<file path="src/rtl/knight_pkg.sv">
// Shared constants and types for the KnightsTour remote-command link.
// Used by the command UART responder and its byte receiver.
package knight_pkg;

    localparam logic [7:0] POS_ACK = 8'hA5;
    localparam logic [7:0] NEG_ACK = 8'h5A;

    localparam int BAUD_CLKS_DEF = 2604;

    typedef enum logic {
        WAIT_HI,
        WAIT_LO
    } asm_state_t;

    typedef enum logic [1:0] {
        RX_IDLE,
        RX_START,
        RX_DATA,
        RX_STOP
    } rx_state_t;

endpackage

</file>
<file path="src/rtl/uart_rx_byte.sv">
// UART byte receiver: RX synchronizer, mid-bit sampling, start/stop check.
// o_rx_good pulses for one clock on the stop-bit sample of a clean frame.
module uart_rx_byte
    import knight_pkg::*;
#(
    parameter int BAUD_CLKS = BAUD_CLKS_DEF
) (
    input  logic       clk,
    input  logic       rst,
    input  logic       i_rx,
    output logic [7:0] o_rx_data,
    output logic       o_rx_good,
    output logic       o_rx_start,
    output logic       o_rx_busy
);

    localparam int CW = $clog2(BAUD_CLKS) + 1;
    localparam logic [CW-1:0] HALF_M1 = CW'(BAUD_CLKS / 2 - 1);
    localparam logic [CW-1:0] FULL_M1 = CW'(BAUD_CLKS - 1);

    rx_state_t     r_state;
    rx_state_t     w_next;
    logic          r_rx_s1;
    logic          r_rx_s2;
    logic          r_rx_q;
    logic [CW-1:0] r_baud;
    logic [2:0]    r_bit;
    logic [7:0]    r_shift;
    logic          w_fall;
    logic          w_half;
    logic          w_full;

    assign w_fall    = r_rx_q & ~r_rx_s2;
    assign w_half    = (r_baud == HALF_M1);
    assign w_full    = (r_baud == FULL_M1);
    assign o_rx_data = r_shift;

    always_ff @(posedge clk) begin
        if (rst) begin
            r_rx_s1 <= 1'b1;
            r_rx_s2 <= 1'b1;
            r_rx_q  <= 1'b1;
        end else begin
            r_rx_s1 <= i_rx;
            r_rx_s2 <= r_rx_s1;
            r_rx_q  <= r_rx_s2;
        end
    end

    always_ff @(posedge clk) begin
        if (rst) begin
            r_state <= RX_IDLE;
        end else begin
            r_state <= w_next;
        end
    end

    always_comb begin
        w_next = r_state;
        unique case (r_state)
            RX_IDLE:  if (w_fall) w_next = RX_START;
            // A start bit that is high again at mid-bit was a glitch
            RX_START: if (w_half) w_next = r_rx_s2 ? RX_IDLE : RX_DATA;
            RX_DATA:  if (w_full && r_bit == 3'd7) w_next = RX_STOP;
            RX_STOP:  if (w_full) w_next = RX_IDLE;
            default:  w_next = RX_IDLE;
        endcase
    end

    always_comb begin
        o_rx_start = 1'b0;
        o_rx_good  = 1'b0;
        o_rx_busy  = 1'b1;
        unique case (r_state)
            RX_IDLE: begin
                o_rx_busy  = 1'b0;
                o_rx_start = w_fall;
            end
            RX_STOP: o_rx_good = w_full & r_rx_s2;
            default: ;
        endcase
    end

    always_ff @(posedge clk) begin
        if (rst) begin
            r_baud  <= '0;
            r_bit   <= '0;
            r_shift <= '0;
        end else begin
            case (r_state)
                RX_IDLE: begin
                    r_baud <= '0;
                    r_bit  <= '0;
                end
                RX_START: r_baud <= w_half ? '0 : r_baud + 1'b1;
                default: begin
                    r_baud <= w_full ? '0 : r_baud + 1'b1;
                    if (w_full && r_state == RX_DATA) begin
                        r_shift <= {r_rx_s2, r_shift[7:1]};
                        r_bit   <= r_bit + 1'b1;
                    end
                end
            endcase
        end
    end

endmodule

</file>
<file path="src/rtl/cmd_uart_responder.sv">
// Remote-command UART endpoint: assembles two RX bytes into a 16-bit
// command with a ready/clear handshake and sends one response byte on TX.
module cmd_uart_responder
    import knight_pkg::*;
#(
    parameter int BAUD_CLKS    = BAUD_CLKS_DEF,
    parameter int TIMEOUT_CLKS = 2**20
) (
    input  logic        clk,
    input  logic        rst,
    input  logic        RX,
    output logic        TX,
    output logic [15:0] cmd,
    output logic        cmd_rdy,
    input  logic        clr_cmd_rdy,
    input  logic [7:0]  resp,
    input  logic        send_resp,
    output logic        resp_sent
);

    localparam int CW = $clog2(BAUD_CLKS) + 1;
    localparam int TW = $clog2(TIMEOUT_CLKS) + 1;
    localparam logic [CW-1:0] TX_FULL_M1 = CW'(BAUD_CLKS - 1);
    localparam logic [TW-1:0] TMO_MAX    = TW'(TIMEOUT_CLKS);

    logic [7:0]    w_rx_data;
    logic          w_rx_good;
    logic          w_rx_start;
    logic          w_rx_busy;

    asm_state_t    r_asm;
    asm_state_t    w_asm_next;
    logic [15:0]   r_cmd;
    logic          r_cmd_rdy;
    logic [TW-1:0] r_tmo;
    logic          w_tmo_hit;
    logic          w_store_hi;
    logic          w_store_lo;
    logic          w_rdy_drop;

    logic          r_tx_busy;
    logic [9:0]    r_tx_shift;
    logic [CW-1:0] r_tx_baud;
    logic [3:0]    r_tx_bits;
    logic          r_resp_sent;
    logic          w_tx_accept;
    logic          w_tx_bit_end;

    uart_rx_byte #(
        .BAUD_CLKS (BAUD_CLKS)
    ) u_rx (
        .clk        (clk),
        .rst        (rst),
        .i_rx       (RX),
        .o_rx_data  (w_rx_data),
        .o_rx_good  (w_rx_good),
        .o_rx_start (w_rx_start),
        .o_rx_busy  (w_rx_busy)
    );

    assign w_tmo_hit = (r_tmo == TMO_MAX);
    assign cmd       = r_cmd;
    assign cmd_rdy   = r_cmd_rdy;

    always_ff @(posedge clk) begin
        if (rst) begin
            r_asm <= WAIT_HI;
        end else begin
            r_asm <= w_asm_next;
        end
    end

    always_comb begin
        w_asm_next = r_asm;
        unique case (r_asm)
            WAIT_HI: if (w_rx_good) w_asm_next = WAIT_LO;
            WAIT_LO: begin
                if (w_rx_good) begin
                    w_asm_next = WAIT_HI;
                end else if (w_tmo_hit && !w_rx_busy && !w_rx_start) begin
                    w_asm_next = WAIT_HI;
                end
            end
            default: w_asm_next = WAIT_HI;
        endcase
    end

    always_comb begin
        w_store_hi = 1'b0;
        w_store_lo = 1'b0;
        w_rdy_drop = 1'b0;
        unique case (r_asm)
            WAIT_HI: begin
                w_store_hi = w_rx_good;
                w_rdy_drop = w_rx_start;
            end
            WAIT_LO: w_store_lo = w_rx_good;
            default: ;
        endcase
    end

    // Timeout only runs while no low byte is being received
    always_ff @(posedge clk) begin
        if (rst) begin
            r_cmd     <= '0;
            r_cmd_rdy <= 1'b0;
            r_tmo     <= '0;
        end else begin
            if (w_store_hi) r_cmd[15:8] <= w_rx_data;
            if (w_store_lo) r_cmd[7:0]  <= w_rx_data;
            if (w_store_hi) begin
                r_tmo <= '0;
            end else if (r_asm == WAIT_LO && !w_rx_busy && !w_tmo_hit) begin
                r_tmo <= r_tmo + 1'b1;
            end
            if (w_store_lo) begin
                r_cmd_rdy <= 1'b1;
            end else if (clr_cmd_rdy || w_rdy_drop) begin
                r_cmd_rdy <= 1'b0;
            end
        end
    end

    assign w_tx_accept  = send_resp & ~r_tx_busy;
    assign w_tx_bit_end = r_tx_busy && (r_tx_baud == TX_FULL_M1);
    assign TX           = r_tx_shift[0];
    assign resp_sent    = r_resp_sent;

    // Idle shifter holds all ones so TX rests high
    always_ff @(posedge clk) begin
        if (rst) begin
            r_tx_busy   <= 1'b0;
            r_tx_shift  <= '1;
            r_tx_baud   <= '0;
            r_tx_bits   <= '0;
            r_resp_sent <= 1'b0;
        end else if (w_tx_accept) begin
            r_tx_busy   <= 1'b1;
            r_tx_shift  <= {1'b1, resp, 1'b0};
            r_tx_baud   <= '0;
            r_tx_bits   <= '0;
            r_resp_sent <= 1'b0;
        end else if (r_tx_busy) begin
            if (w_tx_bit_end) begin
                r_tx_baud  <= '0;
                r_tx_shift <= {1'b1, r_tx_shift[9:1]};
                r_tx_bits  <= r_tx_bits + 1'b1;
                if (r_tx_bits == 4'd9) begin
                    r_tx_busy   <= 1'b0;
                    r_resp_sent <= 1'b1;
                end
            end else begin
                r_tx_baud <= r_tx_baud + 1'b1;
            end
        end
    end

endmodule

</file>
<file path="config.mk">
export PLATFORM = ihp-sg13g2
export DESIGN_NAME = cmd_uart_responder
export DESIGN_NICKNAME = d
export VERILOG_FILES = /design/src/rtl/knight_pkg.sv /design/src/rtl/uart_rx_byte.sv /design/src/rtl/cmd_uart_responder.sv
export SDC_FILE = /design/constraint.sdc
export NUM_CORES = 1
export LEC_CHECK = 0
export ABC_CLOCK_PERIOD_IN_PS = 1000
export BUFFER_PORTS_ARGS = -buffer_cell sg13g2_buf_2
export CAP_MARGIN = 20
export CORE_ASPECT_RATIO = 0.8
export CORE_MARGIN = 20
export CORE_UTILIZATION = 32
export DETAILED_ROUTE_END_ITERATION = 10
export GPL_ROUTABILITY_DRIVEN = 0
export REMOVE_ABC_BUFFERS = 1
export SYNTH_ARGS = -nofsm -noshare
export SYNTH_HDL_FRONTEND = slang
export SYNTH_SLANG_ARGS = --single-unit
export TNS_END_PERCENT = 30
</file>
<file path="constraint.sdc">
create_clock -name clk -period 1 [get_ports clk]
set_input_delay 0 -clock clk [delete_from_list [all_inputs] [get_ports clk]]
set_output_delay 0 -clock clk [all_outputs]
set_load 0.02 [all_outputs]
</file>
==> results.txt, run 1 <==
----------------------------------------------------
[Run status]
  Result of the run ... finished with violations
  Violations in the final reports ... max-fanout violations, negative setup slack

[Global route]
  Wire length of the first global-routing pass ... 25.80 mm
  Metal2 routing resource usage after global routing ... 12.17%
  Aggregate global-route resource usage ... 5.108%
  Metal3 track utilization from global routing ... 8.630%
  Vias in the first global route ... 4,209
  Metal4 global-route usage ... 0%
  Antenna violations before repair ... 0
  GRT busiest layer ... Metal2
  Pin count of the biggest net entering global routing ... 17
  Overflow left after global routing ... 0

[Timing]
  Finish-stage setup viols ... 84
  Crit path time final ... 1217 ps
  Worst clock skew ... 9.498 ps
  Setup repair after global routing missed its margin ... true
  Worst Slack Setup Final ... -217.4 ps
  Tcrit/Tclk final ... 121.7%
  Max-fanout violation count ... 1
  Normalized max-slew margin ... 92.29%
  Worst-Margin Slew ... 193.2 ps
  Peak Freq ... 0.8214 GHz
  Count of endpoints failing hold in the final timing report ... 0
  Pins over their slew limit ... 0

[Detailed routing]
  Routed wire per std cell ... 21.08 microns
  Drt pass-1 iters ... 4
  Detailed-route via count ... 3,973
  Final wirelength ... 16.17 mm
  Post-route DRC ... 0
  Via-to-Cell Ratio ... 5.180
  Post-detailed-route count of antenna-violating nets ... 0
  Iteration-0 DRC count of the detailed router ... 111

[Logic synthesis]
  Count of state elements after synthesis ... 96
  Post-Synthesis Cells ... 496
  Most area-hungry cell type in the Yosys netlist ... sg13g2_dfrbpq_1
  Top flip-flop cell by instance count after synthesis ... sg13g2_dfrbpq_1
  Area share of the largest cell type after synthesis ... 53.68%
  Mapped Avg Cell Area ... 17.66 sq um
  Commonest cells in the netlist ... 96 x sg13g2_dfrbpq_1, 66 x sg13g2_nor2_1, 39 x sg13g2_nand2_1, 27 x sg13g2_a21oi_1, 24 x sg13g2_xnor2_1
  Count of warnings emitted by yosys ... 1
  Distinct cell type count of the synthesized netlist ... 35
  Post-Syn Area ... 8762 sq um
  Top cells by area in the synthesized netlist ... sg13g2_dfrbpq_1 54%, sg13g2_nor2_1 5.5%, sg13g2_mux2_1 4.3%
  Fraction of the yosys area taken by sequential cells ... 53.68%
  Count leader, synth ... sg13g2_dfrbpq_1

[Clock network]
  Sinks on Clock Net ... 96
  Worst-skew pair later-pin latency ... 300 ps
  Clock buffer count from CTS ... 17
  Count of H-tree levels built during CTS ... 4
  Clk buf depth ... 2
  Clock root cell ... sg13g2_buf_8
  Clock transition at the register clock pins on the worst setup and hold paths after CTS ... 30 ps
  Clock tree from TritonCTS ... built

[Layout]
  Share of cells above drive strength 1 ... 20.99%
  Antenna fix cells ... 0
  Area Overhead vs Synth ... 36.43%
  Finished Layout Cells ... 767
  Core occupancy in the finished layout ... 45.03%
  Footprint of the multi-input gates ... 3912 sq um
  Fillers ... 1,601
  Register cell area after layout ... 4725 sq um
  Final #Nets ... 782

[Hold path]
  Class of the worst hold path ... in2reg

[Power]
  Ratio of total power to cell area ... 752.5 nW/um^2
  Highest ir drop seen on vdd ... 0.01349 V
  Leakage Power ... 973.2 nW

[Setup path]
  CP cell instances ... or4_1 > buf_1 > nor4_2 > and2_2 > buf_8 > mux2_1 > a22oi_1
  CP startpoint kind ... flip-flop
  Highest cell delay on the worst timing path ... 220 ps
  Highest-delay cell along the critical path ... sg13g2_or4_1
  Data arrival time at the worst-slack endpoint ... 1380 ps
  Worst setup EP type ... flip-flop
  Maximum fanout count along the critical path ... 5
  Setup CP Type ... reg2reg
  Data required time at the worst endpoint ... 1160 ps

[Floorplanning]
  Core box area ... 26,540 sq um
  Starting utilization of the core area ... 33.01%
  Placement Rows ... 38
  Chip Width ... 225 microns
  IO Count ... 32
  Full die area ... 42,300 sq um
  Die height ... 188 microns
  Taps Inserted ... 0

[Placed design]
  Total placed cells including tap cells ... 726
  Quantity of I/O buffers inserted on ports ... 31
  Estimated wirelength of the detail-placed design ... 12.22 mm

[Job]
  Reported max-cap violation count ... 0

----------------------------------------------------
[placed cells by master (no fill, tap or decap), drive strengths merged]
cell         netlist  final
or4                2      2
nor2b              3      3
inv               19     19
o21ai             10     10
nand2b             9      9
nor4              12     12
and4               6      6
or2                7      7
nand3b             3      3
nor3              12     12
or3                5      5
nand2             40     40
and3               6      6
buf               32    196
a22oi              7      7
a21oi             27     27
xnor2             24     24
nor2              68     68
and2              22     22
dfrbpq            96     96
nand4             19     19
xor2              22     22
tiehi              1     96
a21o               2      2
dlygate4sd3        0     12
mux2              21     21
nand3             21     21
[worst max-delay path: cells and delay by family, from the launching register on]
kind	cells	cell delay (ps)
AOI/OAI and AO/OA	1	100
and+or+nand+nor	3	480
DFF	1	180
buffers and inverters	2	170
muxes	1	150
[state kept, by name, summed over array words and instances, names as in the netlist]
signal	count
cmd	16
cmd_rdy	1
r_asm	1
r_tmo	21
r_tx_baud	13
r_tx_bits	4
r_tx_busy	1
r_tx_shift	9
resp_sent	1
u_rx.o_rx_data	8
u_rx.r_baud	13
u_rx.r_bit	3
u_rx.r_rx_q	1
u_rx.r_rx_s1	1
u_rx.r_rx_s2	1
u_rx.r_state	2
[cell families (layout without fill, tap and decap cells)]
logic type | count (synthesis) | in the layout | synth area share [%]
muxes | 21 | 21 | 4.349
buffers and inverters | 51 | 227 | 4.867
other | 1 | 96 | 0.08284
and+or+nand+nor | 235 | 235 | 24.42
xor gates and xnor gates | 46 | 46 | 7.621
AOI/OAI and AO/OA | 46 | 46 | 4.988
DFF | 96 | 96 | 53.68
[power by group]
group / internal [W] / total (W) / switching (W)
Clock: 0.00239 / 0.00353 / 0.00114
Sequential: 0.00519 / 0.00521 / 0.0000141
Combinational: 0.000105 / 0.000256 / 0.000151
[final timing paths]
path,from,end,slack (ps),cells after the start
setup / recovery,r_tx_baud[6]$_SDFFE_PP0P_,r_tx_shift[2]$_SDFFE_PP1P_,-220,7
hold / removal,RX,u_rx.r_rx_s1$_SDFF_PP1_,230,3
setup reg to reg,r_tx_baud[6]$_SDFFE_PP0P_,r_tx_shift[2]$_SDFFE_PP1P_,-220,7
hold reg to reg,u_rx.r_rx_s1$_SDFF_PP1_,u_rx.r_rx_s2$_SDFF_PP1_,290,1
[metal layers]
layer / share of wire, % / wire length (microns)
Metal4: 1.2 / 194
Metal2: 53 / 8617
Metal3: 46 / 7360
Metal5: 0 / 0
[through the flow]
step	total power [W]	hold WS (ps)	TNS, ps	worst slack [ps]	instance area, sq um
final	0.008995	228.1	-10680	-217.4	11950
after global routing	0.009219	213.2	-17500	-269.2	11950
after CTS	0.009039	209.0	-9304	-159.8	11760
after detailed placement	0.005451	168.0	-13160	-248.8	10490
after global placement	0.005445	164.5	-10830	-187.9	10490
after floorplan	0.005355	52.72	-24870	-701.7	9134
[final cells by class]
class / instances / share of cell area (%)
flip-flops and latches: 96 / 39.53
multi-input cells: 348 / 32.73
repair buffers: 191 / 14.74
clock buffers: 17 / 6.269
tie cells: 96 / 5.829
inverters: 19 / 0.9107
[timing repair]
item | in CTS | in global routing
endpoints found under the hold margin | 13 | 0
hold buffers | 12 | 0
setup buffers | 5 | 7
setup endpoints to repair | 88 | 89
resized for setup | 56 | 33
pin swaps | 45 | 16
Power figures use the tool's default switching activity.
==> inputs of run 2 (changes only) <==
--- a/config.mk
+++ b/config.mk
@@ -10,9 +10,10 @@
 export CAP_MARGIN = 20
 export CORE_ASPECT_RATIO = 0.8
 export CORE_MARGIN = 20
-export CORE_UTILIZATION = 32
+export CORE_UTILIZATION = 50
 export DETAILED_ROUTE_END_ITERATION = 10
 export GPL_ROUTABILITY_DRIVEN = 0
+export PLACE_DENSITY = 0.73
 export REMOVE_ABC_BUFFERS = 1
 export SYNTH_ARGS = -nofsm -noshare
 export SYNTH_HDL_FRONTEND = slang
==> run 2 against run 1 <==
The flow still finishes with violations (max-fanout violations, negative setup slack). Register-to-register slack got worse by 30 ps. Non-clock buffer count fell by 11. Critical path type unchanged. Global-route usage rose by 2.3 points. Fmax fell by 2.1%. Total power fell by 0.24%. Die area fell by 30%.
==> results.txt, run 2 (synthesis results as in run 1) <==
----------------------------------------------------
[Layout]
  Area Overhead vs Synth ... 35.27%
  Finished Layout Cells ... 756
  Fillers ... 774
  Share of cells above drive strength 1 ... 20.77%
  Final #Nets ... 771
  Max FFs per register ... 21
  Antenna fix cells ... 0
  Most flop-heavy register ... r_tmo
  Most common cell after layout, fill and taps aside ... sg13g2_buf_1
  Area of all placed cells without fillers ... 11,850 sq um
  Top library cells by usage in the layout, fill and taps aside ... 97 x sg13g2_buf_1, 96 x sg13g2_tiehi, 86 x sg13g2_dfrbpq_1

[Floorplanning]
  Taps Inserted ... 0
  Placement Rows ... 30
  Full die area ... 29,780 sq um
  Core box area ... 16,770 sq um
  Starting utilization of the core area ... 52.26%
  IO Count ... 32
  Die height ... 158.4 microns
  Chip Width ... 188 microns

[Timing]
  Crit path time final ... 1244 ps
  Worst-Margin Slew ... 212.8 ps
  Peak Freq ... 0.8039 GHz
  Setup repair after global routing missed its margin ... true
  Pins over their slew limit ... 0
  Worst clock skew ... 7.805 ps
  Normalized max-slew margin ... 91.51%
  Worst Slack Setup Final ... -243.9 ps
  Finish-stage setup viols ... 84
  Max-fanout violation count ... 1
  Tcrit/Tclk final ... 124.4%
  Count of endpoints failing hold in the final timing report ... 0

[Setup path]
  CP startpoint kind ... flip-flop
  CP endpoint ... cmd[0]$_SDFFE_PP0P_
  Worst r2r dst ... cmd[0]$_SDFFE_PP0P_
  Setup CP Type ... reg2reg
  Worst setup slack for register-to-register paths ... -240 ps
  Reg-to-Reg Start ... u_rx.r_baud[10]$_SDFF_PP0_
  Data arrival time at the worst-slack endpoint ... 1420 ps
  Origin of the worst setup path ... u_rx.r_baud[10]$_SDFF_PP0_
  Number of cells on the worst reg-to-reg path ... 8
  Maximum fanout count along the critical path ... 8
  Worst setup EP type ... flip-flop
  Data required time at the worst endpoint ... 1170 ps

[Global route]
  Aggregate global-route resource usage ... 7.372%
  Wire length of the first global-routing pass ... 25.76 mm
  Pin count of the biggest net entering global routing ... 17
  Overflow left after global routing ... 0
  Vias in the first global route ... 4,269
  Antenna violations before repair ... 0

[Detailed routing]
  Detail Route Metal4 WL ... 390 microns
  Iteration-0 DRC count of the detailed router ... 233
  Drt pass-1 iters ... 4
  Routed wire per std cell ... 21.26 microns
  Metal2 WL ... 8.523 mm
  Total Metal3 wirelength after detailed routing ... 7.159 mm
  Via-to-Cell Ratio ... 5.323
  Final wirelength ... 16.07 mm
  Post-detailed-route count of antenna-violating nets ... 0
  Post-route DRC ... 0
  Detailed-route via count ... 4,024

[Job]
  Reported max-cap violation count ... 0

[Clock network]
  Clock root cell ... sg13g2_buf_8
  Clock transition at the register clock pins on the worst setup and hold paths after CTS ... 30 ps
  Clock tree from TritonCTS ... built
  Count of H-tree levels built during CTS ... 4
  Worst-skew pair later-pin latency ... 300 ps
  Clk buf depth ... 2
  Sinks on Clock Net ... 96
  Clock buffer count from CTS ... 17

[Power]
  Highest ir drop seen on vdd ... 0.01414 V
  Leakage Power ... 381.7 nW
  Ratio of total power to cell area ... 757.2 nW/um^2

[Placed design]
  Total placed cells including tap cells ... 711
  Quantity of I/O buffers inserted on ports ... 31
  Total placed instance area ... 10,380 sq um
  Estimated wirelength of the detail-placed design ... 11.92 mm

[Run status]
  Result of the run ... finished with violations
  Violations in the final reports ... max-fanout violations, negative setup slack

[Hold path]
  Class of the worst hold path ... in2reg

----------------------------------------------------
run 2: cell count changes in the layout (fill, tap and decap cells not counted), sizes merged:
cell	before	now
buf	196	184
dlygate4sd3	12	13
run 2: worst min path at each step:
stage	depth (start not counted)	slack (ps)	end	startpoint
6_report	3	230	u_rx.r_rx_s1$_SDFF_PP1_	RX
5_1_grt	3	220	u_rx.r_rx_s1$_SDFF_PP1_	RX
3_3_place_gp	2	160	u_rx.r_rx_s1$_SDFF_PP1_	RX
3_5_place_dp	2	170	u_rx.r_rx_s1$_SDFF_PP1_	RX
2_1_floorplan	1	50	cmd[0]$_SDFFE_PP0P_	rst
4_1_cts	3	220	u_rx.r_rx_s1$_SDFF_PP1_	RX
run 2: timing repair:
action,in CTS,in global routing
setup endpoints to repair,88,90
cloned,0,0
hold buffers,13,0
pin swaps,31,31
endpoints found under the hold margin,14,0
setup buffers,8,7
gates resized for setup,38,51
run 2: power breakdown:
group / switching (W) / internal (W)
logic: 0.000159 / 0.000109
clock network: 0.00111 / 0.00239
registers: 0.0000129 / 0.00519
total: 0.00128 / 0.00770
run 2: critical path, cell delays in order, from the launching register on:
cell             delay, ps
sg13g2_dfrbpq_1        170
sg13g2_nand2b_2        110
sg13g2_nor4_2          210
sg13g2_buf_1           130
sg13g2_buf_2            90
sg13g2_nand4_1         150
sg13g2_buf_4           150
sg13g2_nand2_1          50
sg13g2_a21oi_1          60
run 2: area by class of cell:
| type | count | area, sq um | area share, % |
|---|---|---|---|
| clock buffer | 17 | 749.3 | 6.323 |
| multi-input combinational | 348 | 3872 | 32.67 |
| tie | 96 | 696.7 | 5.879 |
| timing repair buffer | 180 | 1704 | 14.38 |
| sequential | 96 | 4721 | 39.83 |
| inverter | 19 | 108.9 | 0.9186 |
run 2: per-layer routing:
layer / part of all wire (%) / GRT usage [%]
Metal5: 0 / 0
Metal4: 2.4 / 0.1188
Metal3: 45 / 12.38
Metal2: 53 / 17.54
run 2: stage by stage:
stage | worst slack (ps) | total power (W) | setup TNS, ps | hold WS, ps | util, %
4_1_cts | -201.4 | 0.009000 | -10760 | 215.6 | 68.91
6_report | -243.9 | 0.008974 | -12570 | 233.9 | 70.69
2_1_floorplan | -701.7 | 0.005355 | -24870 | 52.72 | -
3_3_place_gp | -245.9 | 0.005441 | -11820 | 164.0 | 61.90
3_5_place_dp | -288.4 | 0.005448 | -14360 | 171.5 | 61.90
5_1_grt | -350.7 | 0.009185 | -20770 | 216.7 | 70.69
==> inputs of run 3 (changes only) <==
--- a/config.mk
+++ b/config.mk
@@ -8,12 +8,14 @@
 export ABC_CLOCK_PERIOD_IN_PS = 1000
 export BUFFER_PORTS_ARGS = -buffer_cell sg13g2_buf_2
 export CAP_MARGIN = 20
+export CELL_PAD_IN_SITES_DETAIL_PLACEMENT = 1
+export CELL_PAD_IN_SITES_GLOBAL_PLACEMENT = 1
 export CORE_ASPECT_RATIO = 0.8
 export CORE_MARGIN = 20
-export CORE_UTILIZATION = 50
+export CORE_UTILIZATION = 44
 export DETAILED_ROUTE_END_ITERATION = 10
 export GPL_ROUTABILITY_DRIVEN = 0
-export PLACE_DENSITY = 0.73
+export PLACE_DENSITY_LB_ADDON = 0.1
 export REMOVE_ABC_BUFFERS = 1
 export SYNTH_ARGS = -nofsm -noshare
 export SYNTH_HDL_FRONTEND = slang
==> run 3 against run 2 <==
The flow still finishes with violations (max-fanout violations, negative setup slack). Core utilization is 9.4 points lower. Count of clock-buffer cells in the layout stayed put. First-iteration DRC count is 53% lower. Critical path depth is 1 lower. Largest cell class unchanged. Critical endpoint is now cmd[9]$_SDFFE_PP0P_. Via count is 1.8% lower. Total power is 0.20% higher. Non-clock buffer count is 1 lower. Global-route usage hardly changed.
==> results.txt, run 3 (synthesis results as in run 1) <==
----------------------------------------------------
[Timing]
  Normalized max-slew margin ... 90.92%
  Setup repair after global routing missed its margin ... true
  Worst Slack Setup Final ... -283.8 ps
  Worst-Margin Slew ... 227.6 ps
  Worst clock skew ... 9.331 ps
  Crit path time final ... 1284 ps
  Finish-stage setup viols ... 87
  Count of endpoints failing hold in the final timing report ... 0
  Peak Freq ... 0.7790 GHz
  Tcrit/Tclk final ... 128.4%
  Max-fanout violation count ... 1
  Pins over their slew limit ... 0

[Layout]
  Max FFs per register ... 21
  Share of cells above drive strength 1 ... 16.42%
  Antenna fix cells ... 0
  Core occupancy in the finished layout ... 61.34%
  Top library cells by usage in the layout, fill and taps aside ... 100 x sg13g2_buf_1, 96 x sg13g2_tiehi, 88 x sg13g2_dfrbpq_1
  Most flop-heavy register ... r_tmo
  Area Overhead vs Synth ... 33.32%
  Most common cell after layout, fill and taps aside ... sg13g2_buf_1
  Area of all placed cells without fillers ... 11,680 sq um
  Final #Nets ... 770
  Finished Layout Cells ... 755

[Clock network]
  Clk buf depth ... 2
  Sinks on Clock Net ... 96
  Count of H-tree levels built during CTS ... 4
  Clock transition at the register clock pins on the worst setup and hold paths after CTS ... 30 ps
  Clock buffer count from CTS ... 17
  Worst-skew pair later-pin latency ... 300 ps
  Clock root cell ... sg13g2_buf_8
  Clock tree from TritonCTS ... built

[Floorplanning]
  Core box area ... 19,040 sq um
  Chip Width ... 197.8 microns
  Full die area ... 32,870 sq um
  IO Count ... 32
  Starting utilization of the core area ... 46.01%
  Die height ... 166.2 microns
  Placement Rows ... 32
  Taps Inserted ... 0

[Power]
  Leakage Power ... 452.3 nW
  Design internal power ... 0.007685 W
  Ratio of total power to cell area ... 769.8 nW/um^2
  Clock network power share ... 39.3%
  Sw power ... 0.001306 W
  Highest ir drop seen on vdd ... 0.01295 V
  Seq pwr share ... 57.9%
  Switching share of total power ... 14.53%
  Portion of total power attributed to combinational logic ... 2.8%

[Hold path]
  Class of the worst hold path ... in2reg

[Global route]
  Vias in the first global route ... 4,361
  Wire length of the first global-routing pass ... 28.25 mm
  Aggregate global-route resource usage ... 7.323%
  Antenna violations before repair ... 0
  Overflow left after global routing ... 0
  Pin count of the biggest net entering global routing ... 17

[Setup path]
  Data arrival time at the worst-slack endpoint ... 1460 ps
  Worst setup EP type ... flip-flop
  CP startpoint kind ... flip-flop
  Crit path max-delay family ... simple AND/OR/NAND/NOR gates
  Setup CP Type ... reg2reg
  Highest-delay cell along the critical path ... sg13g2_nor4_2
  Data required time at the worst endpoint ... 1180 ps
  Crit path buf inv count ... 2
  Maximum fanout count along the critical path ... 3
  Highest cell delay on the worst timing path ... 240 ps
  CP cell instances ... nand2b_2 > nor4_2 > nand4_1 > buf_4 > buf_8 > mux2_1 > and2_1

[Detailed routing]
  Detail Route Metal4 WL ... 75 microns
  Detailed-route via count ... 3,950
  Via-to-Cell Ratio ... 5.232
  Metal2 WL ... 10.39 mm
  Iteration-0 DRC count of the detailed router ... 110
  Total Metal3 wirelength after detailed routing ... 7.017 mm
  Post-detailed-route count of antenna-violating nets ... 0
  Final wirelength ... 17.48 mm
  Drt pass-1 iters ... 4
  Post-route DRC ... 0
  Routed wire per std cell ... 23.15 microns

[Run status]
  Violations in the final reports ... max-fanout violations, negative setup slack
  Result of the run ... finished with violations

[Placed design]
  Estimated wirelength of the detail-placed design ... 12.99 mm
  Total placed instance area ... 10,450 sq um
  Quantity of I/O buffers inserted on ports ... 31
  Total placed cells including tap cells ... 716

[Job]
  Reported max-cap violation count ... 0

----------------------------------------------------
[run 3: final timing paths]
check	start	to	slack (ps)	depth (start not counted)
max	u_rx.r_baud[10]$_SDFF_PP0_	cmd[9]$_SDFFE_PP0P_	-280	7
max reg2reg	u_rx.r_baud[10]$_SDFF_PP0_	cmd[9]$_SDFFE_PP0P_	-280	7
min reg2reg	u_rx.r_rx_s1$_SDFF_PP1_	u_rx.r_rx_s2$_SDFF_PP1_	280	1
min	RX	u_rx.r_rx_s1$_SDFF_PP1_	230	3
[run 3: cell type report]
type / instances / area, sq um
Fill cell: 1251 / 7363
Clock buffer: 17 / 749.3
Tie cell: 96 / 696.7
Inverter: 19 / 108.9
Timing Repair Buffer: 179 / 1640
Multi-Input combinational cell: 348 / 3769
Sequential cell: 96 / 4717
[run 3: through the flow]
step / setup slack [ps] / hold slack, ps / total power (W) / TNS, ps
after floorplan: -701.7 / 52.72 / 0.005355 / -24870
after global placement: -215.7 / 164.5 / 0.005447 / -12230
after detailed placement: -274.0 / 168.3 / 0.005455 / -15710
after CTS: -221.5 / 215.9 / 0.009045 / -11860
after global routing: -345.9 / 229.6 / 0.009233 / -20670
final: -283.8 / 231.8 / 0.008992 / -14990
[run 3: power groups by stage]
stage	Combinational, W	Sequential [W]	Clock [W]
after detailed placement	0.000204	0.00525	0
after CTS	0.000238	0.00521	0.00360
final	0.000251	0.00521	0.00353
after global placement	0.000198	0.00525	0
after global routing	0.000283	0.00521	0.00374
after floorplan	0.000104	0.00525	0
[run 3: worst reg2reg max path, delay by kind of cell (launching register included)]
family | cells | stage delay, ps
buf+inv | 2 | 210
flops | 1 | 180
mux | 1 | 140
simple gates | 4 | 640
[run 3: what timing repair did]
action | CTS | global route
setup buffers | 7 | 3
setup endpoints to repair | 89 | 91
resized for setup | 29 | 17
hold buffers | 12 | 0
hold endpoints to repair | 16 | 0
pin swaps | 26 | 6
[run 3: metal layers]
metal | track usage, % | vias to the layer above | share of wire, %
Metal5 | 0 | - | 0
Metal2 | 19.33 | 1767 | 59
Metal3 | 10.88 | 16 | 40
Metal4 | 0 | 0 | 0.43
Metal1 | - | 2167 | -
